File: config.mk
export PLATFORM = asap7
export DESIGN_NAME = fifo_bank
export DESIGN_NICKNAME = d
export VERILOG_FILES = /design/src/rtl/fifo_bank_pkg.sv /design/src/rtl/fifo_bank_ch.sv /design/src/rtl/fifo_bank.sv
export SDC_FILE = /design/constraint.sdc
export NUM_CORES = 2
export LEC_CHECK = 0
export ABC_AREA = 1
export BUFFER_PORTS_ARGS = -buffer_cell BUFx2_ASAP7_75t_R
export CAP_MARGIN = 15
export CORE_UTILIZATION = 55
export CORNER = BC
export DETAILED_ROUTE_END_ITERATION = 7
export GPL_ROUTABILITY_DRIVEN = 0
export PLACE_DENSITY = 0.83
export SYNTH_ARGS = -nofsm -noshare
export SYNTH_HDL_FRONTEND = slang
export SYNTH_SLANG_ARGS = --single-unit
export TNS_END_PERCENT = 1
File: constraint.sdc
# times in ps, capacitances in fF
create_clock -name SD_CLK -period 665 [get_ports SD_CLK]
set_input_delay 99.75 -clock SD_CLK [delete_from_list [all_inputs] [get_ports SD_CLK]]
set_output_delay 99.75 -clock SD_CLK [all_outputs]
set_load 0.5 [all_outputs]
File: src/rtl/fifo_bank_pkg.sv
// Shared constants and helpers for the fifo_bank command/data buffering stage.
// Holds the count-width function, default thresholds and bridge stream names.
package fifo_bank_pkg;

   // Count needs one extra bit so that a completely full channel (== DEPTH) is representable.
   function automatic int cw_of(input int depth);
      return $clog2(depth) + 1;
   endfunction

   localparam int DEF_AFULL_MARGIN = 2;
   localparam int DEF_AEMPTY_TH    = 2;

   typedef enum logic [1:0] {
      CH_WADDR = 2'd0,
      CH_WDATA = 2'd1,
      CH_RADDR = 2'd2,
      CH_RW    = 2'd3
   } ch_e;

endpackage

File: src/rtl/fifo_bank_ch.sv
// One first-word-fall-through FIFO channel: memory, pointers, registered count, flags.
// Sticky OVF/UDF registers exist only when FIFO_BANK_STICKY_ERR_EN is defined.
module fifo_bank_ch
   import fifo_bank_pkg::*;
#(
   parameter int WIDTH     = 32,
   parameter int DEPTH     = 16,
   parameter int AFULL_TH  = DEPTH - DEF_AFULL_MARGIN,
   parameter int AEMPTY_TH = DEF_AEMPTY_TH
)(
   input  logic                     clk,
   input  logic                     rst,
   input  logic                     push,
   input  logic [WIDTH-1:0]         din,
   input  logic                     pop,
   input  logic                     flush,
   input  logic                     err_clr,
   output logic [WIDTH-1:0]         dout,
   output logic [cw_of(DEPTH)-1:0]  count,
   output logic                     full,
   output logic                     empty,
   output logic                     almost_full,
   output logic                     almost_empty,
   output logic                     ovf,
   output logic                     udf
);
   localparam int AW = $clog2(DEPTH);
   localparam int CW = cw_of(DEPTH);
   localparam logic [CW-1:0] DEPTH_C = CW'(DEPTH);
   localparam logic [CW-1:0] AF_C    = CW'(AFULL_TH);
   localparam logic [CW-1:0] AE_C    = CW'(AEMPTY_TH);

   logic [WIDTH-1:0] mem [DEPTH];
   logic [AW-1:0]    wr_ptr, rd_ptr;
   logic [CW-1:0]    cnt;
   logic             push_ok, pop_ok;

   assign full         = (cnt == DEPTH_C);
   assign empty        = (cnt == '0);
   assign almost_full  = (cnt >= AF_C);
   assign almost_empty = (cnt <= AE_C);
   assign count        = cnt;
   assign dout         = empty ? '0 : mem[rd_ptr];

   // A pop on a full channel frees the slot the simultaneous push lands in.
   assign push_ok = push && !flush && (!full || pop);
   assign pop_ok  = pop  && !flush && !empty;

   always_ff @(posedge clk) begin
      if (push_ok && !rst) mem[wr_ptr] <= din;
   end

   always_ff @(posedge clk) begin
      if (rst || flush) begin
         wr_ptr <= '0;
         rd_ptr <= '0;
         cnt    <= '0;
      end else begin
         if (push_ok) wr_ptr <= wr_ptr + 1'b1;
         if (pop_ok)  rd_ptr <= rd_ptr + 1'b1;
         case ({push_ok, pop_ok})
            2'b10:   cnt <= cnt + 1'b1;
            2'b01:   cnt <= cnt - 1'b1;
            default: cnt <= cnt;
         endcase
      end
   end

`ifdef FIFO_BANK_STICKY_ERR_EN
   logic ovf_q, udf_q;

   // A new error in the same cycle as err_clr wins.
   always_ff @(posedge clk) begin
      if (rst) begin
         ovf_q <= 1'b0;
         udf_q <= 1'b0;
      end else begin
         if (push && !flush && full && !pop) ovf_q <= 1'b1;
         else if (err_clr)                   ovf_q <= 1'b0;
         if (pop && !flush && empty)         udf_q <= 1'b1;
         else if (err_clr)                   udf_q <= 1'b0;
      end
   end

   assign ovf = ovf_q;
   assign udf = udf_q;
`else
   logic err_clr_unused;
   assign err_clr_unused = err_clr;
   assign ovf = 1'b0;
   assign udf = 1'b0;
`endif

endmodule

File: src/rtl/fifo_bank.sv
// Bank of NUM_CH independent FIFO channels on the SD_CLK side of the AXI4-Lite bridge.
// Optional sticky OVF/UDF flags are built when FIFO_BANK_STICKY_ERR_EN is defined.
module fifo_bank
   import fifo_bank_pkg::*;
#(
   parameter int WIDTH     = 32,
   parameter int DEPTH     = 16,
   parameter int NUM_CH    = 4,
   parameter int AFULL_TH  = DEPTH - DEF_AFULL_MARGIN,
   parameter int AEMPTY_TH = DEF_AEMPTY_TH
)(
   input  logic                            SD_CLK,
   input  logic                            SD_RST,
   input  logic [NUM_CH-1:0]               PUSH,
   input  logic [NUM_CH*WIDTH-1:0]         DIN,
   input  logic [NUM_CH-1:0]               POP,
   input  logic [NUM_CH-1:0]               FLUSH,
   input  logic                            ERR_CLR,
   output logic [NUM_CH*WIDTH-1:0]         DOUT,
   output logic [NUM_CH*cw_of(DEPTH)-1:0]  COUNT,
   output logic [NUM_CH-1:0]               FULL,
   output logic [NUM_CH-1:0]               EMPTY,
   output logic [NUM_CH-1:0]               ALMOST_FULL,
   output logic [NUM_CH-1:0]               ALMOST_EMPTY,
   output logic [NUM_CH-1:0]               OVF,
   output logic [NUM_CH-1:0]               UDF
);
   localparam int CW = cw_of(DEPTH);

   if (DEPTH < 2 || (DEPTH & (DEPTH - 1)) != 0) begin : g_chk_depth
      $error("fifo_bank: DEPTH must be a power of two and at least 2");
   end
   if (AFULL_TH > DEPTH) begin : g_chk_afull
      $error("fifo_bank: AFULL_TH must not exceed DEPTH");
   end
   if (AEMPTY_TH >= DEPTH) begin : g_chk_aempty
      $error("fifo_bank: AEMPTY_TH must be below DEPTH");
   end

   for (genvar c = 0; c < NUM_CH; c++) begin : g_ch
      fifo_bank_ch #(
         .WIDTH     (WIDTH),
         .DEPTH     (DEPTH),
         .AFULL_TH  (AFULL_TH),
         .AEMPTY_TH (AEMPTY_TH)
      ) u_ch (
         .clk          (SD_CLK),
         .rst          (SD_RST),
         .push         (PUSH[c]),
         .din          (DIN[c*WIDTH +: WIDTH]),
         .pop          (POP[c]),
         .flush        (FLUSH[c]),
         .err_clr      (ERR_CLR),
         .dout         (DOUT[c*WIDTH +: WIDTH]),
         .count        (COUNT[c*CW +: CW]),
         .full         (FULL[c]),
         .empty        (EMPTY[c]),
         .almost_full  (ALMOST_FULL[c]),
         .almost_empty (ALMOST_EMPTY[c]),
         .ovf          (OVF[c]),
         .udf          (UDF[c])
      );
   end

endmodule
==> impl_metrics.csv <==
group,metric,value,unit
power,ir_drop,3.846,mV
timing,fin_crit,600.7,ps
synthesis,synth_comb_area_leader,"compound AO/OA/AOI/OAI gates",
timing,finalSetupViolCount,0,
routing,drtIter0Drc,2271,
min_path,hold_path_class,"primary input to register",
synthesis,synth_top_flop_cell,"DFFHQNx1",
timing,rsz0062_at_grt,"no",
critical_path,critPathMaxFanout,74,
synthesis,ys_ff_latch,2116,
clock_network,cts.hold.buffers_added,5,
clock_network,cts_tree,"built",
synthesis,synth_xor_area_share,0.06835,%
power,total_power,10.35,mW
critical_path,cp-start-kind,"register",
clock_network,cts_sinks,2116,
power,comb_power_share,8.9,%
clock_network,cts_setup_buffers,0,
layout,nets,12590,
synthesis,yosysSeqAreaShare,37.56,%
floorplan,std_cell_rows,202,
clock_network,insertion_delay,103,ps
grt,grt_pass1_vias,100200,
timing,hold_viol_final,0,
power,pwr-share-seq,49.0,%
synthesis,synth_area_leader_cell,"DFFHQNx1",
synthesis,synth_fa_ha_area_share,0.09942,%
synthesis,synth_warnings,1,
routing,routed-via-count,113000,
routing,first_pass_iters,7,
critical_path,crit_arrival,501,ps
synthesis,synthDistinctLibCells,35,
layout,areaGrowthSynthToFinish,0.6223,%
power,leakage,1095,nW
layout,nFillCells,14240,
routing,routedWlPerCell,2.815,um
place,placed_area,1591,sq um
layout,drive_gt1_share,10.00,%
timing,setup_tns,0,ps
critical_path,r2r_start,"g_ch[2].u_ch.wr_ptr[3]$_SDFFE_PP0P_",
routing,vias_per_cell,8.605,
grt,grt-ovfl-total,0,
floorplan,boundaryPins,315,
layout,insertedDiodeCount,0,
clock_network,numCtsBuffers,110,
place,dp_hpwl,20440,um
synthesis,synthTopCellsByArea,"DFFHQNx1 38%, AO21x1 17%, OAI21x1 14%, NAND2x1 6.3%, NAND3x1 6.3%",
min_path,holdCritStartpoint,"DIN[35]",
timing,worst_slew_pin_slew,331.5,ps
power,pwr_density_cell,6264,nW/um^2
floorplan,initial_utilization,55.16,%
critical_path,crit_path_end_kind,"output port",
clock_network,clk_pin_slew,17,ps
routing,ant_nets,0,
outcome,violations,"slew limit",
timing,relSlewSlack,-3.591,%
routing,drt-total-wl,36960,um
timing,slew_viol_final,21,
grt,grt_max_degree,146,
synthesis,async_flop_share,0,%
clock_network,cts-root-buf,"BUFx16f",
grt,grtUsageTotal,13.36,%
power,p_sw,2.402,mW
power,switching_share,23.20,%
place,port_buffers,305,
power,internal_power,7.951,mW
timing,post-route-period-util,90.33,%
synthesis,synth_common_cells,"3,248 x AO21x1, 2,116 x DFFHQNx1, 1,972 x OAI21x1",
grt,grt_pass1_wl,55700,um
critical_path,required,565,ps
clock_network,cts_max_level,3,
synthesis,synth_compound_area_share,35.15,%
power,pwr-share-clk,42.0,%
synthesis,synth-simple-area-share,16.18,%
clock_network,cts_buffer_depth,4,
layout,final_cell_area,1653,sq um
floorplan,dieHeight,56.65,um
outcome,status,"complete, but fails checks",
floorplan,core_area,2978,sq um
floorplan,die_area,3209,sq um
critical_path,crit_type,"register to output port",
layout,post-route-util,55.51,%
synthesis,synth.most_common_cell,"AO21x1",
synthesis,synth_top_area_share,37.56,%
run,maxCapViolCount,0,
synthesis,syn_area,1643,sq um
synthesis,syn_area_per_cell,0.1247,sq um
timing,finClkSkew,14.48,ps
floorplan,fp.dieW,56.65,um
timing,max_freq,1665,MHz
routing,remaining_drc_errors,0,
synthesis,syn-instance-count,13170,
clock_network,post_cts_resized,0,
-- power by group through the flow --
stage,clock network (mW),registers (mW),logic (mW)
floorplan,0,5.23,0.823
global placement,0,5.24,0.908
detailed placement,0,5.25,0.917
CTS,4.35,5.08,0.922
global route,4.48,5.08,0.965
finish,4.35,5.07,0.926
-- registers in the layout (all words and copies together), names as in the netlist, named ones only --
| register | count |
|---|---|
| g_ch.u_ch.rd_ptr | 16 |
| g_ch.u_ch.count | 20 |
| g_ch.u_ch.wr_ptr | 16 |
| g_ch.u_ch.mem | 2048 |
-- logic make-up after synthesis --
group | after synthesis
compound gates | 5812
buf+inv | 2771
simple gates | 2456
flops | 2116
fa+ha+maj | 8
xor+xnor | 7
other cells | 1
-- worst max-delay path: stages (launching register included) --
cell and delay [ps]:
DFFHQNx3 91, INVx3 67, BUFx6f 52, AO21x1 29, AO21x1 18, AO21x1 16
AO21x1 18, AOI21x1 9, BUFx2 19
-- routing by layer --
layer	vias up	GRT usage, %	wire [um]
M7	-	0	0
M6	2	0	3
M5	9	1.473	609
M4	570	2.979	5290
M3	8415	28.60	18620
M2	61860	31.62	12430
M1	42100	-	-
-- final cells by class --
class                      instances  area, sq um  share of cell area (%)
clock inverter                    29        4.345                  0.2629
clock buffer                     168        56.92                   3.444
tie                                8       0.3499                 0.02117
multi-input combinational       8283        848.3                   51.33
sequential                      2116        617.3                   37.35
inverter                        1431        63.47                   3.840
timing repair buffer             484        44.38                   2.685
tap                              608        17.73                   1.073
-- cell usage in the layout, fill, tap and decap left out, types with 54 or more instances in the layout --
| master | instances |
|---|---|
| NAND2x1 | 1169 |
| INVx1 | 1394 |
| DFFHQNx1 | 2104 |
| OR3x1 | 54 |
| OA21x2 | 401 |
| BUFx6f | 59 |
| OAI21x1 | 1972 |
| NAND2x2 | 57 |
| BUFx24 | 108 |
| BUFx2 | 326 |
| NOR2x1 | 257 |
| NAND3x1 | 642 |
| AO21x1 | 3248 |
| AOI21x1 | 173 |
| BUFx3 | 101 |
| AND3x1 | 213 |
-- stage by stage --
step           setup slack (ps)  hold slack, ps  std cells
2_1_floorplan             334.4           37.93      13180
3_3_place_gp              175.7           39.11      12910
3_5_place_dp              169.5           39.58      12920
4_1_cts                   72.56          0.5326      13130
5_1_grt                   55.72           11.56      13130
6_report                  64.29           22.79      13130
-- worst paths after layout --
check | endpoint | slack (ps) | cells after the start
max | DOUT[40] | 64 | 8
min | g_ch[1].u_ch.mem[12][3]$_DFFE_PP_ | 23 | 3
max reg2reg | g_ch[2].u_ch.mem[7][17]$_DFFE_PP_ | 288 | 6
min reg2reg | g_ch[2].u_ch.count[1]$_SDFFE_PP0P_ | 39 | 1
(Power assumes the default switching activity.)
